Note: the PDK is modified. The flow below ran on ASAP7 with modified .lib files, in which the cells' delays, pin capacitances and power were randomly rescaled. The results are therefore not those of the original ASAP7. The other PDK files (.lef, .gds, wire RC) are unchanged.

==> src/rtl/ahb_arb_pkg.sv <==
// ahb_arb_pkg: shared AHB encodings, arbiter state type and burst length lookup
package ahb_arb_pkg;
  localparam logic [1:0] HT_IDLE = 2'b00, HT_BUSY = 2'b01, HT_NONSEQ = 2'b10, HT_SEQ = 2'b11;
  localparam logic [2:0] HB_SINGLE = 3'd0, HB_INCR = 3'd1, HB_WRAP4 = 3'd2, HB_INCR4 = 3'd3;
  localparam logic [2:0] HB_WRAP8 = 3'd4, HB_INCR8 = 3'd5, HB_WRAP16 = 3'd6, HB_INCR16 = 3'd7;
  typedef enum logic [1:0] {ARB, BURST, LOCK} state_t;
  // Beats in a fixed-length burst; 0 means no hold (SINGLE or undefined-length INCR)
  function automatic logic [4:0] burst_len(input logic [2:0] hburst);
    return hburst == HB_SINGLE || hburst == HB_INCR ? 5'd0
         : hburst inside {HB_WRAP4, HB_INCR4} ? 5'd4
         : hburst inside {HB_WRAP8, HB_INCR8} ? 5'd8
         : hburst inside {HB_WRAP16, HB_INCR16} ? 5'd16 : 5'd0;
  endfunction
endpackage

==> src/rtl/ahb_rr_pick.sv <==
// ahb_rr_pick: rotating-priority encoder, first requester after ptr wins
module ahb_rr_pick (
  input  logic [15:0] req,
  input  logic [3:0]  ptr,
  output logic        valid,
  output logic [3:0]  idx
);
  // Scan from farthest to nearest so the closest requester after ptr overwrites the rest
  always_comb begin
    valid = 1'b0;
    idx = 4'd0;
    for (int i = 16; i > 0; i--)
      if (req[ptr + 4'(i)]) begin
        valid = 1'b1;
        idx = ptr + 4'(i);
      end
  end
endmodule

==> src/rtl/ahb_arbiter.sv <==
// ahb_arbiter: round-robin AHB arbiter holding the bus through fixed bursts and locks
module ahb_arbiter
  import ahb_arb_pkg::*;
#(
  parameter int NUM_MASTERS    = 16,
  parameter int DEFAULT_MASTER = 0
) (
  input  logic        HCLK,
  input  logic        HRST,
  input  logic [15:0] HBUSREQ_i,
  input  logic [15:0] HLOCK_i,
  input  logic [1:0]  HTRANS_i,
  input  logic [2:0]  HBURST_i,
  input  logic        HREADY_i,
  output logic [15:0] HGRANT_o,
  output logic [3:0]  HMASTER_o,
  output logic        HMASTLOCK_o
);
  localparam logic [15:0] MASK = NUM_MASTERS >= 16 ? 16'hFFFF : 16'((1 << NUM_MASTERS) - 1);
  localparam logic [3:0] DEF = 4'(DEFAULT_MASTER);
  state_t state, state_n;
  logic [15:0] req;
  logic [4:0] blen;
  logic [3:0] beat_cnt, cnt_n, gidx, gidx_n, rr_ptr, pick_idx;
  logic pick_v, lk, in_burst;
  assign req = HBUSREQ_i & MASK;
  assign lk = HLOCK_i[gidx] & req[gidx];
  assign in_burst = state != ARB && beat_cnt != 4'd0;
  assign blen = burst_len(HBURST_i);
  ahb_rr_pick u_pick (.req(req), .ptr(rr_ptr), .valid(pick_v), .idx(pick_idx));
  // State register, frozen while the bus is stalled
  always_ff @(posedge HCLK)
    if (HRST) state <= ARB;
    else if (HREADY_i) state <= state_n;
  // Next state: a held lock outranks a burst, a burst in flight outranks free arbitration
  always_comb state_n = lk ? LOCK : cnt_n != 4'd0 ? BURST : ARB;
  // Beat counter next value and next grant; grant only moves when nothing holds the bus
  always_comb begin
    cnt_n = HTRANS_i == HT_NONSEQ && blen != 5'd0 ? 4'(blen - 5'd1)
          : !in_burst ? beat_cnt
          : HTRANS_i inside {HT_IDLE, HT_NONSEQ} ? 4'd0
          : HTRANS_i == HT_SEQ ? beat_cnt - 4'd1 : beat_cnt;
    gidx_n = state_n != ARB ? gidx : pick_v ? pick_idx : DEF;
  end
  // Counter, pointer and registered bus outputs; HMASTER_o trails the grant by one accepted phase
  always_ff @(posedge HCLK)
    if (HRST) begin
      beat_cnt <= 4'd0;
      rr_ptr <= DEF;
      gidx <= DEF;
      HGRANT_o <= 16'd1 << DEF;
      HMASTER_o <= DEF;
      HMASTLOCK_o <= 1'b0;
    end else if (HREADY_i) begin
      beat_cnt <= cnt_n;
      if (state_n == ARB && pick_v) rr_ptr <= pick_idx;
      gidx <= gidx_n;
      HGRANT_o <= 16'd1 << gidx_n;
      HMASTER_o <= gidx;
      HMASTLOCK_o <= lk;
    end
endmodule

==> config.mk <==
export PLATFORM = asap7
export DESIGN_NAME = ahb_arbiter
export DESIGN_NICKNAME = d
export VERILOG_FILES = /design/src/rtl/ahb_arb_pkg.sv /design/src/rtl/ahb_rr_pick.sv /design/src/rtl/ahb_arbiter.sv
export SDC_FILE = /design/constraint.sdc
export NUM_CORES = 1
export LEC_CHECK = 0
export BUFFER_PORTS_ARGS = -buffer_cell BUFx3_ASAP7_75t_R
export CORE_MARGIN = 1
export CORE_UTILIZATION = 40
export CORNER = WC
export CTS_BUF_LIST = BUFx8_ASAP7_75t_R
export DETAILED_ROUTE_END_ITERATION = 8
export GPL_TIMING_DRIVEN = 0
export PLACE_DENSITY_LB_ADDON = 0.05
export SLEW_MARGIN = 20
export SYNTH_ARGS = -nofsm -noshare
export SYNTH_HDL_FRONTEND = slang
export SYNTH_HIERARCHICAL = 1
export SYNTH_MINIMUM_KEEP_SIZE = 0
export SYNTH_SLANG_ARGS = --single-unit
export WC_NLDM_LIB_FILES = /design/modified/asap7sc7p5t_AO_RVT_SS_nldm_211120.lib /design/modified/asap7sc7p5t_INVBUF_RVT_SS_nldm_220122.lib /design/modified/asap7sc7p5t_OA_RVT_SS_nldm_211120.lib /design/modified/asap7sc7p5t_SIMPLE_RVT_SS_nldm_211120.lib /design/modified/asap7sc7p5t_SEQ_RVT_SS_nldm_220123.lib
==> constraint.sdc <==
# times in ps, capacitances in fF
create_clock -name HCLK -period 1200 [get_ports HCLK]
set_input_delay 300 -clock HCLK [delete_from_list [all_inputs] [get_ports HCLK]]
set_output_delay 300 -clock HCLK [all_outputs]
set_load 1 [all_outputs]
==> asap7_excerpts/config.mk <==
# From asap7/config.mk (excerpt)
# The design's config.mk overrides what is set with ?=.
export DONT_USE_CELLS          = *x1p*_ASAP7* *xp*_ASAP7*
export DONT_USE_CELLS          += SDF* ICG*
export PLACE_DENSITY ?= 0.60
export MIN_ROUTING_LAYER       ?= M2
export MIN_CLK_ROUTING_LAYER   ?= M4
export MAX_ROUTING_LAYER       ?= M7
==> asap7_excerpts/tech.lef <==
# From asap7/lef/asap7_tech_1x_201209.lef (excerpt)
LAYER M2
  TYPE ROUTING ;
  DIRECTION HORIZONTAL ;
  WIDTH 0.018 ;
  PITCH 0.045 0.036 ;
END M2
LAYER M3
  TYPE ROUTING ;
  DIRECTION VERTICAL ;
  PITCH 0.036 ;
  WIDTH 0.018 ;
END M3
LAYER M4
  TYPE ROUTING ;
  DIRECTION HORIZONTAL ;
  PITCH 0.048 ;
  WIDTH 0.024 ;
END M4
LAYER M5
  TYPE ROUTING ;
  DIRECTION VERTICAL ;
  PITCH 0.048 ;
  WIDTH 0.024 ;
END M5
LAYER M6
  TYPE ROUTING ;
  DIRECTION HORIZONTAL ;
  PITCH 0.064 ;
  WIDTH 0.032 ;
END M6
LAYER M7
  TYPE ROUTING ;
  DIRECTION VERTICAL ;
  PITCH 0.064 ;
  WIDTH 0.032 ;
  TYPE ROUTING ;
  DIRECTION VERTICAL ;
END M7
# From asap7/lef/asap7sc7p5t_28_R_1x_220121a.lef (excerpt)
SITE asap7sc7p5t
  CLASS CORE ;
  SIZE 0.054 BY 0.270 ;
END asap7sc7p5t
==> asap7_excerpts/setRC.tcl <==
# From asap7/setRC.tcl (excerpt)
# kohm/um and fF/um, for estimates until the routed wires are extracted.
set_layer_rc -layer M2 -resistance 4.62311E-02 -capacitance 1.84542E-01
set_layer_rc -layer M3 -resistance 3.63251E-02 -capacitance 1.53955E-01
set_layer_rc -layer M4 -resistance 2.03083E-02 -capacitance 1.89434E-01
set_layer_rc -layer M5 -resistance 1.93005E-02 -capacitance 1.71593E-01
set_layer_rc -layer M6 -resistance 1.18619E-02 -capacitance 1.76146E-01
set_layer_rc -layer M7 -resistance 1.25311E-02 -capacitance 1.47030E-01
set_wire_rc -signal -resistance 3.23151E-02 -capacitance 1.73323E-01
set_wire_rc -clock -resistance 5.13971E-02 -capacitance 1.44549E-01
==> asap7_excerpts/modified/cells.lib <==
/* modified .lib (not the original values) */
/* Excerpt of the modified library that the flow read. Cells: for some kinds of gate, the type with
   the most total area after synthesis of run 1. Some cells of the worst setup path after synthesis
   of run 1 are included. Delay tables are given for some arcs of that path, cut to the rows and
   columns near its slews and loads. Of an arc's conditions, only those that set its delay on the
   path are kept. The other tables are samples, cut to their first index points. Units and nominal
   conditions, the same in each file, are given once. Everything else is left out. */
/* /design/modified/asap7sc7p5t_AO_RVT_SS_nldm_211120.lib (modified) */
library (asap7sc7p5t_AO_RVT_SS_nldm_211120) {
  delay_model : table_lookup;
  capacitive_load_unit (1,ff);
  leakage_power_unit : "1pW";
  time_unit : "1ps";
  voltage_unit : "1V";
  nom_voltage : 0.63;
  lu_table_template (delay_template_7x7_x1) {
    variable_1 : input_net_transition;
    variable_2 : total_output_net_capacitance;
  }
  cell (AO21x1_ASAP7_75t_R) {
    area : 0.08748;
    leakage_power () {
      value : 1260.5;
    }
    pin (Y) {
      direction : output;
      function : "(A1 * A2) + (B)";
    }
    pin (A1) {
      direction : input;
      capacitance : 0.776904;
    }
    pin (A2) {
      direction : input;
      capacitance : 0.797661;
    }
    pin (B) {
      direction : input;
      capacitance : 0.799003;
    }
  }
  cell (AOI211x1_ASAP7_75t_R) {
    area : 0.17496;
    pin (Y) {
      direction : output;
      function : "(!A1 * !B * !C) + (!A2 * !B * !C)";
      timing () {
        related_pin : "A2";
        timing_sense : negative_unate;
        timing_type : combinational;
        cell_fall (delay_template_7x7_x1) {
          index_1 ("20, 40");
          index_2 ("0.72, 1.44, 2.88");
          values ( \
            "22.854, 28.7979, 40.3095", \
            "29.0518, 35.0147, 46.5295" \
          );
        }
      }
    }
    pin (A1) {
      direction : input;
      capacitance : 1.1487;
    }
    pin (A2) {
      direction : input;
      capacitance : 1.27272;
    }
    pin (B) {
      direction : input;
      capacitance : 1.23838;
    }
    pin (C) {
      direction : input;
      capacitance : 1.36566;
    }
  }
}
/* /design/modified/asap7sc7p5t_INVBUF_RVT_SS_nldm_220122.lib (modified) */
library (asap7sc7p5t_INVBUF_RVT_SS_nldm_211120) {
  lu_table_template (delay_template_7x7_x1) {
    variable_1 : input_net_transition;
    variable_2 : total_output_net_capacitance;
  }
  cell (BUFx2_ASAP7_75t_R) {
    area : 0.0729;
    leakage_power () {
      value : 2338.52;
    }
    pin (Y) {
      direction : output;
      function : "A";
      timing () {
        related_pin : "A";
        timing_sense : positive_unate;
        timing_type : combinational;
        cell_fall (delay_template_7x7_x1) {
          index_1 ("10, 20, 40");
          index_2 ("1.44, 2.88, 5.76");
          values ( \
            "19.6593, 22.7628, 28.0631", \
            "22.0821, 25.1967, 30.4898", \
            "26.7928, 29.9125, 35.1846" \
          );
        }
      }
    }
    pin (A) {
      direction : input;
      capacitance : 0.754685;
    }
  }
  cell (INVx1_ASAP7_75t_R) {
    area : 0.04374;
    leakage_power () {
      value : 841.518;
    }
    pin (Y) {
      direction : output;
      function : "!A";
      timing () {
        related_pin : "A";
        timing_sense : negative_unate;
        timing_type : combinational;
        cell_rise (delay_template_7x7_x1) {
          index_1 ("5, 10");
          index_2 ("0.72, 1.44, 2.88");
          values ( \
            "7.84946, 11.5524, 18.8642", \
            "9.24735, 12.9758, 20.296" \
          );
        }
      }
    }
    pin (A) {
      direction : input;
      capacitance : 0.596129;
    }
  }
}
/* /design/modified/asap7sc7p5t_OA_RVT_SS_nldm_211120.lib (modified) */
library (asap7sc7p5t_OA_RVT_SS_nldm_211120) {
  lu_table_template (delay_template_7x7_x1) {
    variable_1 : input_net_transition;
    variable_2 : total_output_net_capacitance;
  }
  power_lut_template (power_template_7x7_x1) {
    variable_1 : input_transition_time;
    variable_2 : total_output_net_capacitance;
  }
  cell (OA211x2_ASAP7_75t_R) {
    area : 0.11664;
    leakage_power () {
      value : 2379.4;
    }
    pin (Y) {
      direction : output;
      function : "(A1 * B * C) + (A2 * B * C)";
      internal_power () {
        related_pin : "C";
        when : "(!A1 * A2 * B)";
        rise_power (power_template_7x7_x1) {
          index_1 ("5, 10");
          index_2 ("1.44, 2.88");
          values ( \
            "0.0980587, 0.100628", \
            "0.0975977, 0.100175" \
          );
        }
      }
    }
    pin (A1) {
      direction : input;
      capacitance : 0.461568;
    }
    pin (A2) {
      direction : input;
      capacitance : 0.491031;
    }
    pin (B) {
      direction : input;
      capacitance : 0.372241;
    }
    pin (C) {
      direction : input;
      capacitance : 0.382659;
    }
  }
  cell (OA33x2_ASAP7_75t_R) {
    area : 0.1458;
    pin (Y) {
      direction : output;
      function : "(A1 * B1) + (A1 * B2) + (A1 * B3) + (A2 * B1) + (A2 * B2) + (A2 * B3) + (A3 * B1) + (A3 * B2) + (A3 * B3)";
      timing () {
        related_pin : "A1";
        timing_sense : positive_unate;
        timing_type : combinational;
        when : "(!A2 * !A3 * B1 * !B2 * !B3)";
        cell_fall (delay_template_7x7_x1) {
          index_1 ("5, 10, 20");
          index_2 ("2.88, 5.76, 11.52");
          values ( \
            "68.2314, 79.2615, 96.8166", \
            "69.4312, 80.4542, 98.0118", \
            "71.3993, 82.4135, 99.9737" \
          );
        }
      }
    }
    pin (A1) {
      direction : input;
      capacitance : 0.484979;
    }
    pin (A2) {
      direction : input;
      capacitance : 0.456229;
    }
    pin (A3) {
      direction : input;
      capacitance : 0.51918;
    }
    pin (B1) {
      direction : input;
      capacitance : 0.517481;
    }
    pin (B2) {
      direction : input;
      capacitance : 0.497359;
    }
    pin (B3) {
      direction : input;
      capacitance : 0.554145;
    }
  }
}
/* /design/modified/asap7sc7p5t_SIMPLE_RVT_SS_nldm_211120.lib (modified) */
library (asap7sc7p5t_SIMPLE_RVT_SS_nldm_211120) {
  lu_table_template (delay_template_7x7_x1) {
    variable_1 : input_net_transition;
    variable_2 : total_output_net_capacitance;
  }
  power_lut_template (power_template_7x7_x1) {
    variable_1 : input_transition_time;
    variable_2 : total_output_net_capacitance;
  }
  cell (AND2x2_ASAP7_75t_R) {
    area : 0.08748;
    leakage_power () {
      value : 3319.94;
    }
    pin (Y) {
      direction : output;
      function : "(A * B)";
    }
    pin (A) {
      direction : input;
      capacitance : 0.469871;
    }
    pin (B) {
      direction : input;
      capacitance : 0.514907;
    }
  }
  cell (AND4x1_ASAP7_75t_R) {
    area : 0.10206;
    pin (Y) {
      direction : output;
      function : "(A * B * C * D)";
      timing () {
        related_pin : "D";
        timing_sense : positive_unate;
        timing_type : combinational;
        cell_rise (delay_template_7x7_x1) {
          index_1 ("10, 20");
          index_2 ("0.72, 1.44");
          values ( \
            "36.5111, 41.8421", \
            "38.071, 43.4161" \
          );
        }
      }
    }
    pin (A) {
      direction : input;
      capacitance : 0.580714;
    }
    pin (B) {
      direction : input;
      capacitance : 0.536488;
    }
    pin (C) {
      direction : input;
      capacitance : 0.532674;
    }
    pin (D) {
      direction : input;
      capacitance : 0.552805;
    }
  }
  cell (NAND2x1_ASAP7_75t_R) {
    area : 0.08748;
    leakage_power () {
      value : 1489.05;
    }
    pin (Y) {
      direction : output;
      function : "(!A) + (!B)";
      timing () {
        related_pin : "B";
        timing_sense : negative_unate;
        timing_type : combinational;
        cell_fall (delay_template_7x7_x1) {
          index_1 ("5, 10, 20");
          index_2 ("0.72, 1.44, 2.88");
          values ( \
            "10.3153, 14.0163, 21.361", \
            "12.1933, 15.8639, 23.1093", \
            "15.5636, 19.7462, 26.9869" \
          );
        }
      }
    }
    pin (A) {
      direction : input;
      capacitance : 1.32261;
    }
    pin (B) {
      direction : input;
      capacitance : 1.32195;
    }
  }
  cell (NOR2x1_ASAP7_75t_R) {
    area : 0.08748;
    leakage_power () {
      value : 1852.97;
    }
    pin (Y) {
      direction : output;
      function : "(!A * !B)";
      timing () {
        related_pin : "A";
        timing_sense : negative_unate;
        timing_type : combinational;
        cell_rise (delay_template_7x7_x1) {
          index_1 ("5, 10, 20");
          index_2 ("0.72, 1.44");
          values ( \
            "15.0603, 20.0824", \
            "16.8229, 21.8823", \
            "19.8744, 24.9715" \
          );
        }
      }
    }
    pin (A) {
      direction : input;
      capacitance : 1.15645;
    }
    pin (B) {
      direction : input;
      capacitance : 1.17545;
    }
  }
  cell (OR3x1_ASAP7_75t_R) {
    area : 0.08748;
    leakage_power () {
      value : 1754.54;
    }
    pin (Y) {
      direction : output;
      function : "(A) + (B) + (C)";
      timing () {
        related_pin : "C";
        timing_sense : positive_unate;
        timing_type : combinational;
        cell_rise (delay_template_7x7_x1) {
          index_1 ("20, 40, 80, 160");
          index_2 ("0.72, 1.44, 2.88");
          values ( \
            "19.3811, 23.0915, 30.21", \
            "23.9945, 27.7272, 34.868", \
            "30.3176, 34.084, 41.236", \
            "38.9953, 42.9266, 50.1103" \
          );
        }
      }
      internal_power () {
        related_pin : "C";
        rise_power (power_template_7x7_x1) {
          index_1 ("5, 10, 20");
          index_2 ("0.72, 1.44, 2.88");
          values ( \
            "0.0433114, 0.0448649, 0.0460902", \
            "0.0424457, 0.0439997, 0.0453075", \
            "0.0403226, 0.0416307, 0.0430095" \
          );
        }
      }
    }
    pin (A) {
      direction : input;
      capacitance : 0.79631;
    }
    pin (B) {
      direction : input;
      capacitance : 0.740809;
    }
    pin (C) {
      direction : input;
      capacitance : 0.741565;
    }
  }
  cell (XNOR2x2_ASAP7_75t_R) {
    area : 0.16038;
    leakage_power () {
      value : 3279.96;
    }
    pin (Y) {
      direction : output;
      function : "(A * B) + (!A * !B)";
      timing () {
        related_pin : "A";
        timing_sense : positive_unate;
        timing_type : combinational;
        when : "B";
        cell_rise (delay_template_7x7_x1) {
          index_1 ("5, 10, 20");
          index_2 ("1.44, 2.88, 5.76");
          values ( \
            "21.5914, 25.576, 32.4609", \
            "22.4874, 26.4735, 33.359", \
            "24.2535, 28.2323, 35.1199" \
          );
        }
      }
    }
    pin (A) {
      direction : input;
      capacitance : 0.938279;
    }
    pin (B) {
      direction : input;
      capacitance : 0.893143;
    }
  }
}
/* /design/modified/asap7sc7p5t_SEQ_RVT_SS_nldm_220123.lib (modified) */
library (asap7sc7p5t_SEQ_RVT_SS_nldm_220123) {
  lu_table_template (delay_template_7x7) {
    variable_1 : input_net_transition;
    variable_2 : total_output_net_capacitance;
  }
  power_lut_template (passive_power_template_7x1) {
    variable_1 : input_transition_time;
  }
  cell (DFFHQNx1_ASAP7_75t_R) {
    area : 0.2916;
    leakage_power () {
      value : 3494.55;
    }
    pin (QN) {
      direction : output;
      function : "IQN";
      timing () {
        related_pin : "CLK";
        timing_sense : non_unate;
        timing_type : rising_edge;
        cell_rise (delay_template_7x7) {
          index_1 ("5, 10");
          index_2 ("0.72, 1.44");
          values ( \
            "75.7829, 84.1882", \
            "77.7706, 86.1702" \
          );
        }
      }
    }
    pin (CLK) {
      direction : input;
      capacitance : 0.571697;
      internal_power () {
        when : "(!D * !QN)";
        fall_power (passive_power_template_7x1) {
          index_1 ("5, 10");
          values ( \
            "0.356529, 0.354867" \
          );
        }
      }
    }
    pin (D) {
      direction : input;
      capacitance : 0.671649;
    }
    ff (IQN,IQNN) {
      clocked_on : "CLK";
      next_state : "!D";
    }
  }
}
# results with the modified .lib
; Yosys cells after proc, flatten, opt, wreduce, memory -nomap -nowiden
; Cells that the tools add are included.
[totals]
reg_bits = 35
inputBits = 40
output_inout_bits = 21
[classes]
addsub = 17
order_cmp = 17
n_eq_ne = 9
n_shift = 1
muxes = 80
n_bitwise = 1
reduce_logical = 17
[op_table]
columns = op, count
row1 = $mux W4, 22
row2 = $lt A4 B5 Y1 const B, 17
row3 = $bmux W1 S4, 18
row4 = $mux W1, 35
row5 = $add A4 B4 Y4 const B, 8
row6 = $mux W5, 4
row7 = $add A4 B3 Y4 const B, 4
row8 = $shl A1 B4 Y16 const A, 1
row9 = $eq A3 B3 Y1 const B, 4
row10 = $reduce_bool A2 Y1, 6
row11 = $add A4 B2 Y4 const B, 2
row12 = $reduce_bool A4 Y1, 2
row13 = $sub A4 B1 Y4 const B, 2
row14 = $eq A3 B2 Y1 const B, 2
row15 = $reduce_bool A5 Y1, 1
row16 = $add A4 B1 Y4 const B, 1
row17 = $eq A2 B2 Y1 const B, 2
row18 = $logic_not A2 Y1, 2
row19 = $eq A3 B1 Y1 const B, 1
row20 = $logic_and A1 B1 Y1, 3
row21 = $logic_not A3 Y1, 1
row22 = $mux W2, 1
row23 = $reduce_and A2 Y1, 1
row24 = $and A1 B1 Y1, 1
row25 = $logic_or A1 B1 Y1, 1

; Logic depth before layout (Yosys ltp)
; Gate-level depths: netlist of run 1.
[depth]
ltp_word = 21
mapped_depth = 18
ltp_nobuf = 15

; By module
; The synthesis of run 1 kept the hierarchy.
[modules_own_cells]
columns = module, instances, cells_each, area_each_um2, seq_area_each_um2
row1 = ahb_rr_pick, 1, 387, 37.966, 0.000
row2 = ahb_arbiter, 1, 246, 30.326, 9.914

; Worst setup path before layout of run 1
; No wires, ideal clock.
[synth_timing]
kind = in2reg
start = in HBUSREQ_i[13]
end = reg HGRANT_o[1]
setup_time_ps = 32.5
arrival_ps = 879.2
t_required_ps = 1167.5
slack_ps = 288.3
path_stages = 15
path_cell_list = NAND2x1 > OA211x2 > BUFx2 > OA33x2 > NAND2x2 > OR3x1 > AND3x1 > AND4x1 > AOI211x1 > OA211x2 > OA21x2 > OA21x2 > OR3x1 > AOI21x1 > AO33x2
[synth_via]
elab_chain_cells = 21
word_cells_on_any_way = 72
cone_classes = shift (1) / mux (69) / bitwise (1) / reduce/logical (1)
[synth_lines]
columns = element, line_no
row1 = "start, declared", ahb_arbiter.sv:10  ; input logic [15:0] HBUSREQ_i,
row2 = $bmux W1 S4, ahb_rr_pick.sv:13  ; if (req[ptr + 4'(i)]) begin
row3 = $mux W1 (implied by the code), ahb_rr_pick.sv:13
row4 = $mux W4 (15 in series), ahb_rr_pick.sv:13
row5 = $mux W4 *, ahb_rr_pick.sv:13
row6 = net pick_idx[2], ahb_arbiter.sv:24  ; logic [3:0] beat_cnt, cnt_n, gidx, gidx_n, rr_ptr, pick_idx;
row7 = $mux W4 * (2 in series), ahb_arbiter.sv:43  ; gidx_n = state_n != ARB ? gidx : pick_v ? pick_idx : DEF;
row8 = $shl A1 B4 Y16 *, ahb_arbiter.sv:58  ; HGRANT_o <= 16'd1 << gidx_n;
row9 = "end signal, assigned", ahb_arbiter.sv:51  ; HGRANT_o <= 16'd1 << DEF;
row10 = "end signal, assigned", ahb_arbiter.sv:58
row11 = "end, declared", ahb_arbiter.sv:15  ; output logic [15:0] HGRANT_o,
; The timed path passes the listed nets; every way through them passes the cells marked *. The select of a mux whose other input is x is not followed.
; A chain may end at the register's enable or synchronous reset.

; Final worst setup path of run 1
; Ends and elaborated chain as after synthesis.

; The excerpt's cells in the synthesized netlist of run 1
[synth_cells_by_type]
columns = cell, count, area_um2
row1 = DFFHQNx1, 34, 9.914
row2 = OA211x2, 62, 7.232
row3 = OR3x1, 59, 5.161
row4 = NAND2x1, 58, 5.074
row5 = AO21x1, 54, 4.724
row6 = BUFx2, 46, 3.353
row7 = AND2x2, 37, 3.237
row8 = INVx1, 71, 3.106
row9 = XNOR2x2, 12, 1.925
row10 = AOI211x1, 10, 1.750
row11 = AND4x1, 7, 0.714
row12 = NOR2x1, 8, 0.700
row13 = OA33x2, 2, 0.292
row14 = types not in the excerpt (34), 173, 21.112
row15 = total, 633, 68.293

; Worst setup path after synthesis of run 1, arc by arc
; No wires, ideal clock.
[synth_launch]
kind = in2reg
port_arrival_ps = 300.0
[synth_path_arcs]
columns = cell, pins, edge_in_out, input_transition_ps, fanout, load_fF, arc_delay_ps
row1 = NAND2x1, B -> Y, rise -> fall, 0.0, 2, 0.73, 8.5
row2 = OA211x2, B -> Y, fall -> fall, 20.7, 1, 0.75, 53.8
row3 = BUFx2, A -> Y, fall -> fall, 20.6, 5, 3.94, 27.3
row4 = OA33x2, A1 -> Y, fall -> fall, 18.0, 3, 3.78, 74.4
row5 = NAND2x2, A -> Y, fall -> rise, 38.3, 7, 6.62, 50.3
row6 = OR3x1, C -> Y, rise -> rise, 68.9, 1, 0.54, 27.6
row7 = AND3x1, B -> Y, rise -> rise, 11.1, 1, 0.55, 27.7
row8 = AND4x1, D -> Y, rise -> rise, 14.8, 1, 1.26, 41.3
row9 = AOI211x1, A2 -> Y, rise -> fall, 26.7, 1, 0.46, 22.8
row10 = OA211x2, A1 -> Y, fall -> fall, 25.2, 1, 0.52, 48.6
row11 = OA21x2, A1 -> Y, fall -> fall, 19.4, 5, 3.35, 45.5
row12 = OA21x2, A2 -> Y, fall -> fall, 26.7, 1, 0.74, 39.0
row13 = OR3x1, C -> Y, fall -> fall, 14.2, 2, 2.80, 44.4
row14 = AOI21x1, A1 -> Y, fall -> rise, 29.3, 3, 2.02, 25.9
row15 = AO33x2, B2 -> Y, rise -> rise, 37.4, 1, 0.67, 42.2
[synth_capture]
arrival_ps = 879.2
t_required_ps = 1167.5
slack_ps = 288.3

# results with the modified .lib
==> summary.txt, run 1 <==
Status
  – Outcome: finished, final reports clean

Die
  – Die Ht: 15.1 um
  – Starting Density: 40.5%
  – Floorplan die width: 15.1 um
  – Num ports: 61
  – FP Rows: 48
  – Placeable core region: 169 um^2
  – Total die area: 227 um^2

Synthesis
  – Post-synthesis register bit count: 34
  – Synthesized net count: 673
  – Fraction of registers with async set/reset: 0%
  – Total number of yosys warnings: 33
  – Avg Synthesized Cell Area: 0.108 um^2
  – Top cells by area in the synthesized netlist: DFFHQNx1_ASAP7_75t_R (15%), OA211x2_ASAP7_75t_R (11%), OR3x1_ASAP7_75t_R (7.6%)
  – Instance count of the mapped netlist: 633
  – Most common flop cell mapped by yosys: DFFHQNx1_ASAP7_75t_R
  – Sequential cell area fraction in the yosys report: 14.5%
  – Area of the mapped netlist: 68.3 um^2
  – Share of Yosys cell area claimed by the top area cell type: 14.5%
  – Leading area contributor after synthesis: DFFHQNx1_ASAP7_75t_R
  – Yosys cell types: 47

Pwr
  – Peak ir drop on the vdd network: 0.683 mV
  – Leakage component of the power: 1100 nW
  – Power per standard cell area: 2730 nW/um^2

Critical path
  – R2R cell count: 17
  – CP startpoint kind: primary input
  – Worst endpoint required time: 1225 ps
  – Type of element capturing the critical path: flip-flop
  – Data arrival time at the worst-slack endpoint: 948 ps
  – CP Max Fanout: 7
  – Cell type of the slowest stage on the worst timing path: OA33x2_ASAP7_75t_R
  – CP Class: primary input to flip-flop
  – Cells traversed along the worst timing path: BUFx3 > NAND2x1 > OA211x2 > BUFx2 > OA33x2 > NAND2x2 > OR3x1 > AND3x1 > AND4x1 > AOI211x1 > OA211x2 > OA21x2 > OA21x2 > OR3x1 > AOI21x1 > AO33x2
  – Slowest Stage Delay on Critical Path: 80 ps

Global routing
  – Total GRT Usage: 10.1%
  – Grt M4 use: 2.70%
  – GRT busiest layer: M2
  – M3 layer usage reported by global route: 19.9%
  – Global-route track usage on M2: 25.2%
  – Global-route wire length before repair: 2.95 mm
  – Maximum number of pins on one net before global-route repair: 13
  – Vias in the first global route: 5655
  – Total grt overflow: 0

Routing
  – Router iterations before antenna repair: 4
  – Detail Route M3 WL: 917 um
  – Number of nets with antenna violations after routing: 0
  – Number of DRC violations after detailed routing: 0
  – Violation count after the first detailed-route iteration: 264
  – M4 wire length: 173 um
  – Wire length on M2: 809 um
  – Avg WL per Cell: 2.41 um
  – Routed vias: 6329
  – Per-cell via count in the routed design: 7.97
  – Post-Route WL: 1.92 mm

Place
  – GPL Wtd Cong: 0.624
  – Port buffer count: 57
  – Final HPWL DP: 1.59 mm

Timing
  – Total count of max-transition violations in the final report: 0
  – Clock period minus worst slack: 923 ps
  – Max-slew headroom at the worst pin: 51.2%
  – Tightest Pin Transition: 156 ps
  – Setup-violating endpoint count in the final report: 0
  – Hold_ws: 96.7 ps
  – Setup repair after global routing missed its margin: no
  – Final TNS setup: 0 ps
  – Part of the cycle the worst path needs: 76.9%
  – Fmax: 1080 MHz
  – Clock skew after layout: 3.39 ps
  – Final-report hold violation count: 0

Clock tree
  – Clock transition at the registers of the reported paths: 18 ps
  – Count of cells resized by post-cts repair: 0
  – Number of buffers on the longest clock path: 2
  – TritonCTS clock tree: built
  – Root buffer selected by CTS: BUFx8_ASAP7_75t_R
  – Cts bufs inserted: 5
  – TritonCTS Sinks: 34
  – Buffers inserted during post-CTS setup optimization: 0
  – Number of H-tree levels: 2
  – Hold-fix buffers at CTS: 0
  – Clock latency on the worst-skew pair: 48 ps

Layout
  – Fraction of layout cells with a size suffix above 1: 43.3%
  – Layout overhead on the synthesized area: 13.1%
  – Most frequent standard cell in the layout excluding fill and tap cells: INVx1_ASAP7_75t_R
  – Antenna diode count: 0
  – Final net count: 737
  – Layout filler cell count: 993
  – Most frequent cells in the layout: INVx1_ASAP7_75t_R (71), OA211x2_ASAP7_75t_R (62), BUFx3_ASAP7_75t_R (61)

Min path
  – Min-Delay Path Class: flip-flop to flip-flop
  – Hold Path Depth: 2

Job
  – Max cap viols: 0
[final timing paths]
check | from | to | slack, ps
hold reg to reg | HGRANT_o[10] | HGRANT_o[10] | 97
hold / removal | HGRANT_o[10] | HGRANT_o[10] | 97
setup reg to reg | rr_ptr[1] | HGRANT_o[1] | 359
setup / recovery | HBUSREQ_i[13] | HGRANT_o[1] | 277
[where the power goes]
part	leakage, nW	internal (mW)	switching [mW]
sequential	100	0.0237	0.00186
clock	26.4	0.00996	0.0128
combinational	976	0.0593	0.102
[final cells by class]
cell class | instances | area [um^2] | area share, %
multi-input combinational | 473 | 50.9 | 65.9
sequential | 34 | 9.91 | 12.8
timing repair buffer | 57 | 4.99 | 6.46
buffer | 54 | 4.32 | 5.59
inverter | 72 | 3.16 | 4.10
tap | 96 | 2.80 | 3.62
clock buffer | 5 | 0.875 | 1.13
clock inverter | 3 | 0.292 | 0.378
[critical path: cells and delay by family]
family          cells  cell delay (ps)
buf+inv             2               45
simple gates        6              219
compound gates      8              378
[sequential cells by signal, indices dropped and copies added, names as in the netlist]
signal / cells
HGRANT_o: 16
HMASTER_o: 4
beat_cnt: 4
gidx: 4
rr_ptr: 4
state: 2
[per-stage QoR]
stage	power, mW	cells	cell area, um^2	util (%)	setup WS, ps
2_1_floorplan	0.164	633	68.3	-	288
3_3_place_gp	0.186	786	76.1	45.1	225
3_5_place_dp	0.187	786	76.1	45.1	224
4_1_cts	0.210	794	77.2	45.8	282
5_1_grt	0.219	794	77.2	45.8	263
6_report	0.211	794	77.2	45.8	277
[synth_stat cells (8+ instances only)]
cell type / instances
NAND2x1_ASAP7_75t_R: 58
NOR2x1_ASAP7_75t_R: 8
AOI211x1_ASAP7_75t_R: 10
OA21x2_ASAP7_75t_R: 31
INVx1_ASAP7_75t_R: 71
AO32x1_ASAP7_75t_R: 16
OR4x1_ASAP7_75t_R: 8
OR3x1_ASAP7_75t_R: 59
XNOR2x2_ASAP7_75t_R: 12
BUFx2_ASAP7_75t_R: 46
OA211x2_ASAP7_75t_R: 62
OR2x2_ASAP7_75t_R: 13
AO221x1_ASAP7_75t_R: 13
DFFHQNx1_ASAP7_75t_R: 34
OAI21x1_ASAP7_75t_R: 10
AND2x2_ASAP7_75t_R: 37
AND3x1_ASAP7_75t_R: 15
AOI21x1_ASAP7_75t_R: 22
AO21x1_ASAP7_75t_R: 54
[kinds of logic (layout without fill, tap and decap cells)]
group,count (synthesis),count (layout),synth area share [%]
flip-flops,34,34,14.5
AND/OR/NAND/NOR,220,220,30.3
buffers and inverters,126,191,11.0
XOR/XNOR,15,15,3.52
AO/OA/AOI/OAI,238,238,40.7
[per-layer routing]
| layer | up-vias | part of all wire, % |
|---|---|---|
| M1 | 2429 | - |
| M2 | 3503 | 42 |
| M3 | 368 | 48 |
| M4 | 29 | 9.0 |
| M5 | 0 | 0.84 |
| M6 | 0 | 0 |
| M7 | - | 0 |
Power figures use the tool's default switching activity.
==> run 2, diff against run 1 <==
Settings changed: ABC_AREA from default to 1.
Clock period 1200 ps to 890 ps, I/O delays scaled along.
# results with the modified .lib
==> run 2 against run 1 <==
  * Via count fell by 16%
  * Wire length fell by 20%
  * Total power rose by 19%
  * Sequential power rose by 29%
  * Largest cell class unchanged
  * Largest power group unchanged
==> summary.txt, run 2 <==
Global routing
  – Vias in the first global route: 5137
  – Global-route wire length before repair: 2.44 mm
  – Maximum number of pins on one net before global-route repair: 11
  – Total GRT Usage: 8.94%
  – Total grt overflow: 0

Synthesis
  – Most common flop cell mapped by yosys: DFFHQNx1_ASAP7_75t_R
  – Instance count of the mapped netlist: 628
  – Synthesized-area fraction occupied by and/or/nand/nor cells: 28.8%
  – Sequential cell area fraction in the yosys report: 15.6%
  – Area of the mapped netlist: 63.4 um^2
  – Compound-cell area share of the yosys netlist: 40.5%
  – Xor and xnor fraction of the mapped netlist area: 2.53%
  – Yosys cell types: 29
  – Synthesized net count: 668
  – Total number of yosys warnings: 33
  – Leading area contributor after synthesis: OAI21x1_ASAP7_75t_R
  – Avg Synthesized Cell Area: 0.101 um^2
  – Cell with the most instances after synthesis: INVx1_ASAP7_75t_R
  – Post-synthesis register bit count: 34
  – Fraction of the mapped netlist area in adder cells: 0%
  – Fraction of registers with async set/reset: 0%
  – Leading post-synthesis cells by instance count: INVx1_ASAP7_75t_R (115), OAI21x1_ASAP7_75t_R (100), AND2x2_ASAP7_75t_R (68)
  – Top cells by area in the synthesized netlist: OAI21x1_ASAP7_75t_R (18%), DFFHQNx1_ASAP7_75t_R (16%), AOI21x1_ASAP7_75t_R (10%)
  – Share of Yosys cell area claimed by the top area cell type: 18.4%
  – Combinational family with the most area after synthesis: compound AO/OA/AOI/OAI gates

Timing
  – Setup repair after global routing missed its margin: no
  – Total count of max-transition violations in the final report: 0
  – Part of the cycle the worst path needs: 93.9%
  – Clock period minus worst slack: 836 ps
  – Worst setup margin: 54.2 ps
  – Setup-violating endpoint count in the final report: 0
  – Fmax: 1200 MHz
  – Final TNS setup: 0 ps
  – Final-report hold violation count: 0
  – Clock skew after layout: 2.04 ps
  – Max-slew headroom at the worst pin: 61.4%
  – Tightest Pin Transition: 124 ps

Routing
  – Number of nets with antenna violations after routing: 0
  – Violation count after the first detailed-route iteration: 104
  – Avg WL per Cell: 1.94 um
  – Per-cell via count in the routed design: 6.75
  – Number of DRC violations after detailed routing: 0
  – Post-Route WL: 1.53 mm
  – Routed vias: 5302
  – Router iterations before antenna repair: 4

Die
  – Num ports: 61
  – FP Rows: 46
  – Starting Density: 40.7%
  – Die Ht: 14.6 um
  – Placeable core region: 156 um^2
  – Total die area: 213 um^2
  – Floorplan die width: 14.6 um

Layout
  – Most frequent cells in the layout: INVx1_ASAP7_75t_R (114), OAI21x1_ASAP7_75t_R (100), AND2x2_ASAP7_75t_R (68)
  – Antenna diode count: 0
  – Number of flip-flops under the largest register name: 16
  – Largest register by flop count: HGRANT_o
  – Final net count: 735
  – Layout overhead on the synthesized area: 14.1%
  – Fraction of layout cells with a size suffix above 1: 30.4%
  – Count of placed standard cells in the final layout, fillers left out: 786
  – Most frequent standard cell in the layout excluding fill and tap cells: INVx1_ASAP7_75t_R

Clock tree
  – Cts bufs inserted: 5
  – Clock latency on the worst-skew pair: 46 ps
  – Root buffer selected by CTS: BUFx8_ASAP7_75t_R
  – TritonCTS Sinks: 34
  – TritonCTS clock tree: built
  – Number of H-tree levels: 2
  – Number of buffers on the longest clock path: 2
  – Clock transition at the registers of the reported paths: 15 ps

Place
  – Final HPWL DP: 1.32 mm
  – GPL Wtd Cong: 0.590
  – Placement Setup Slack: 14.3 ps
  – Total instance count after detailed placement: 778
  – Port buffer count: 58

Critical path
  – Worst endpoint required time: 916 ps
  – CP Max Fanout: 10
  – Data arrival time at the worst-slack endpoint: 862 ps
  – R2R cell count: 24
  – Type of element capturing the critical path: flip-flop
  – CP startpoint kind: flip-flop
  – CP Class: flip-flop to flip-flop
  – FF-to-FF setup slack: 54 ps

Min path
  – Hold Path Depth: 3
  – Min-Delay Path Class: flip-flop to flip-flop

Pwr
  – Power per standard cell area: 3480 nW/um^2
  – Leakage component of the power: 1050 nW
  – Power consumption: 0.251 mW
  – Peak ir drop on the vdd network: 0.924 mV

Status
  – Outcome: finished, final reports clean

Job
  – Max cap viols: 0
## run 2: logic make-up (layout without fill, tap and decap cells)
kind of cell / Yosys count / in the layout
xor gates and xnor gates: 10 / 10
buffers and inverters: 149 / 215
and+or+nand+nor: 199 / 199
AOI/OAI and AO/OA: 236 / 236
DFF: 34 / 34
## run 2: where the power goes
group | total [mW] | internal (mW) | switching [mW]
logic | 0.192 | 0.0661 | 0.125
registers | 0.0331 | 0.0314 | 0.00157
clock network | 0.0265 | 0.0123 | 0.0141
total | 0.251 | 0.110 | 0.140
## run 2: stage by stage
stage / util [%] / area [um^2] / hold slack [ps]
final: 46.5 / 72.3 / 109
after global routing: 46.5 / 72.3 / 114
after CTS: 46.3 / 72.1 / 110
after detailed placement: 45.7 / 71.1 / 109
after global placement: 45.7 / 71.1 / 109
after floorplan: - / 63.4 / 105
## run 2: repair_timing
action,CTS,global route
hold buffers,0,0
resized for setup,0,1
setup buffers,0,2
endpoints found under the setup margin,0,4
## run 2: area by class of cell
class                           instances  area [um^2]
Clock buffer                            5        0.875
Clock inverter                          1       0.0583
Inverter                              120         5.37
Timing Repair Buffer                   60         5.29
Buffer                                 29         2.58
Multi-Input combinational cell        445         45.5
Tap cell                               92         2.68
Fill cell                             910         83.3
Sequential cell                        34         9.91
## run 2: critical path, cell delays in order (launching register included)
cell and delay [ps]:
DFFHQNx1_ASAP7_75t_R 86, INVx2_ASAP7_75t_R 36, INVx1_ASAP7_75t_R 40, BUFx2_ASAP7_75t_R 43, AND2x2_ASAP7_75t_R 36, NOR3x1_ASAP7_75t_R 29, NOR2x1_ASAP7_75t_R 28, AND2x2_ASAP7_75t_R 31
OAI21x1_ASAP7_75t_R 23, AND2x2_ASAP7_75t_R 46, OA21x2_ASAP7_75t_R 40, OAI21x1_ASAP7_75t_R 18, AOI21x1_ASAP7_75t_R 20, OAI21x1_ASAP7_75t_R 19, AOI21x1_ASAP7_75t_R 20, OAI21x1_ASAP7_75t_R 19
AOI21x1_ASAP7_75t_R 20, OAI21x1_ASAP7_75t_R 19, AOI21x1_ASAP7_75t_R 21, AND2x2_ASAP7_75t_R 27, AND4x1_ASAP7_75t_R 56, NOR2x2_ASAP7_75t_R 47, OR3x1_ASAP7_75t_R 42, OAI21x1_ASAP7_75t_R 17
AND2x2_ASAP7_75t_R 25
## run 2: worst paths after layout
check / from / end
worst min-delay path: HGRANT_o[7] / HGRANT_o[7]
worst max register to register: rr_ptr[0] / HGRANT_o[6]
worst min register to register: HGRANT_o[7] / HGRANT_o[7]
worst max-delay path: rr_ptr[0] / HGRANT_o[6]
## run 2: layer usage
layer  vias to the layer above  track usage, %  wire length [um]
M5                           2            2.75                61
M7                           -               0                 0
M6                           0               0                 0
M3                         215            19.9               795
M2                        2840            18.9               594
M4                          52            1.33                74
M1                        2193               -                 -
==> run 3, diff against run 2 <==
Settings changed: BUFFER_PORTS_ARGS -buffer_cell BUFx3_ASAP7_75t_R to -buffer_cell BUFx2_ASAP7_75t_R, GPL_TIMING_DRIVEN 0 to default.
# results with the modified .lib
==> run 3 against run 2 <==
  * Final area is 3.1% lower
  * Sequential share of layout area is 0.44 points higher
  * Critical path depth stayed put
  * First-iteration DRC count is 16% lower
  * Sequential power is 3% higher
  * Non-clock buffer count is 16 lower
  * Clock power is 11% higher
  * Die area stayed put
  * Global-route usage is 0.13 points lower
  * Hold slack worse by 0.88 ps
  * Sequential cell count stayed put
==> summary.txt, run 3 (synthesis gave the netlist of run 2 again) <==
Status
  – Outcome: finished, final reports clean

Routing
  – Avg WL per Cell: 1.95 um
  – Detail Route M3 WL: 779 um
  – Wire length on M2: 566 um
  – Router iterations before antenna repair: 4
  – Per-cell via count in the routed design: 6.85
  – Violation count after the first detailed-route iteration: 87
  – Number of nets with antenna violations after routing: 0
  – Post-Route WL: 1.51 mm
  – Number of DRC violations after detailed routing: 0
  – Routed vias: 5291
  – M4 wire length: 91 um

Layout
  – Largest register by flop count: HGRANT_o
  – Utilization after layout: 45.0%
  – Number of flip-flops under the largest register name: 16
  – Most frequent cells in the layout: INVx1_ASAP7_75t_R (113), OAI21x1_ASAP7_75t_R (100), BUFx2_ASAP7_75t_R (70)
  – Fraction of layout cells with a size suffix above 1: 29.1%
  – Antenna diode count: 0
  – Most frequent standard cell in the layout excluding fill and tap cells: INVx1_ASAP7_75t_R
  – Layout overhead on the synthesized area: 10.5%
  – Final net count: 719

Place
  – Final HPWL DP: 1.26 mm
  – GPL Wtd Cong: 0.604
  – Port buffer count: 59

Clock tree
  – Hold-fix buffers at CTS: 0
  – TritonCTS Sinks: 34
  – Number of H-tree levels: 2
  – Number of buffers on the longest clock path: 2
  – TritonCTS clock tree: built
  – Clock latency on the worst-skew pair: 47 ps
  – Cts bufs inserted: 5
  – Clock transition at the registers of the reported paths: 17 ps
  – Root buffer selected by CTS: BUFx8_ASAP7_75t_R

Die
  – Starting Density: 40.7%
  – FP Rows: 46
  – Total die area: 213 um^2
  – Die Ht: 14.6 um
  – Num ports: 61
  – Floorplan die width: 14.6 um
  – Placeable core region: 156 um^2

Timing
  – Clock skew after layout: 3.32 ps
  – Tightest Pin Transition: 217 ps
  – Fmax: 1170 MHz
  – Total count of max-transition violations in the final report: 0
  – Setup-violating endpoint count in the final report: 0
  – Clock period minus worst slack: 856 ps
  – Max-slew headroom at the worst pin: 32.3%
  – Setup repair after global routing missed its margin: no
  – Part of the cycle the worst path needs: 96.2%
  – Final TNS setup: 0 ps
  – Final-report hold violation count: 0

Pwr
  – Peak ir drop on the vdd network: 1.05 mV
  – Power per standard cell area: 3580 nW/um^2
  – Leakage component of the power: 965 nW

Critical path
  – CP startpoint kind: flip-flop
  – CP Max Fanout: 20
  – Slowest Stage Delay on Critical Path: 79 ps
  – Delay-heaviest family, CP: simple AND/OR/NAND/NOR gates
  – Type of element capturing the critical path: flip-flop
  – Cells traversed along the worst timing path: INVx1 > BUFx2 > NOR2x1 > OAI21x1 > NAND2x1 > AO21x1 > INVx1 > NAND2x1 > AND2x4 > OAI21x1 > INVx1 > AOI21x1 > OAI21x1 > AOI21x1 > OAI21x1 > AOI21x1 > OAI21x1 > AOI21x1 > AND2x2 > AND4x1 > NOR2x2 > OR3x1 > OAI21x1 > AND2x2
  – Cell type of the slowest stage on the worst timing path: DFFHQNx1_ASAP7_75t_R
  – CP Class: flip-flop to flip-flop
  – Cell repeated most along the worst path: OAI21x1_ASAP7_75t_R
  – Number of buffer and inverter stages on the critical path: 4
  – Worst endpoint required time: 916 ps
  – Data arrival time at the worst-slack endpoint: 882 ps

Global routing
  – Total GRT Usage: 8.81%
  – Total grt overflow: 0
  – Maximum number of pins on one net before global-route repair: 30
  – Vias in the first global route: 5142
  – Global-route wire length before repair: 2.42 mm

Min path
  – Min-Delay Path Class: flip-flop to flip-flop

Job
  – Max cap viols: 0
-- run 3: cell types whose count changed in the layout (fill, tap and decap cells not counted), sizes merged --
| cell | change |
|---|---|
| INV | +2 |
| BUF | -16 |
-- run 3: routing by layer --
layer | track usage [%] | vias to the layer above | share of wire, %
M1 | - | 2163 | -
M6 | 0 | 0 | 0
M5 | 3.18 | 0 | 4.6
M3 | 19.2 | 229 | 52
M4 | 1.51 | 65 | 6.0
M7 | 0 | - | 0
M2 | 18.6 | 2834 | 38
-- run 3: repair_timing --
item,in CTS,in global routing
setup buffers,0,1
setup endpoints to repair,0,3
resized for setup,0,1
-- run 3: stage by stage --
step                      hold WS, ps  cell area (um^2)  total power, mW  instances  setup WS [ps]
after detailed placement          109              68.8            0.221        763           12.7
final                             109              70.0            0.251        772           34.1
after floorplan                   105              63.4            0.200        628           84.9
after global routing              114              70.0            0.263        772          0.153
after CTS                         110              69.9            0.251        771           31.1
after global placement            108              68.8            0.220        763           13.6
-- run 3: path summary, 6_finish.rpt --
path / from / endpoint / slack (ps) / cells after the start
setup / recovery: rr_ptr[0] / HGRANT_o[5] / 34 / 24
hold reg to reg: HGRANT_o[15] / HGRANT_o[15] / 109 / 3
hold / removal: HGRANT_o[15] / HGRANT_o[15] / 109 / 3
setup reg to reg: rr_ptr[0] / HGRANT_o[5] / 34 / 24
-- run 3: layout make-up --
cell class	count	area [um^2]
Tap cell	92	2.68
Clock inverter	3	0.233
Timing Repair Buffer	73	5.42
Sequential cell	34	9.91
Clock buffer	5	0.875
Inverter	120	5.38
Fill cell	932	85.6
Multi-Input combinational cell	445	45.5
-- run 3: power breakdown --
| group | internal (mW) | switching [mW] | total (mW) |
|---|---|---|---|
| Combinational | 0.0633 | 0.123 | 0.188 |
| Clock | 0.0131 | 0.0164 | 0.0295 |
| Sequential | 0.0314 | 0.00250 | 0.0340 |
-- run 3: worst reg2reg max path: cells and delay by family, from the launching register on --
family / cells / stage delay [ps]
flops: 1 / 79
simple gates: 9 / 346
buf+inv: 4 / 171
compound gates: 11 / 239
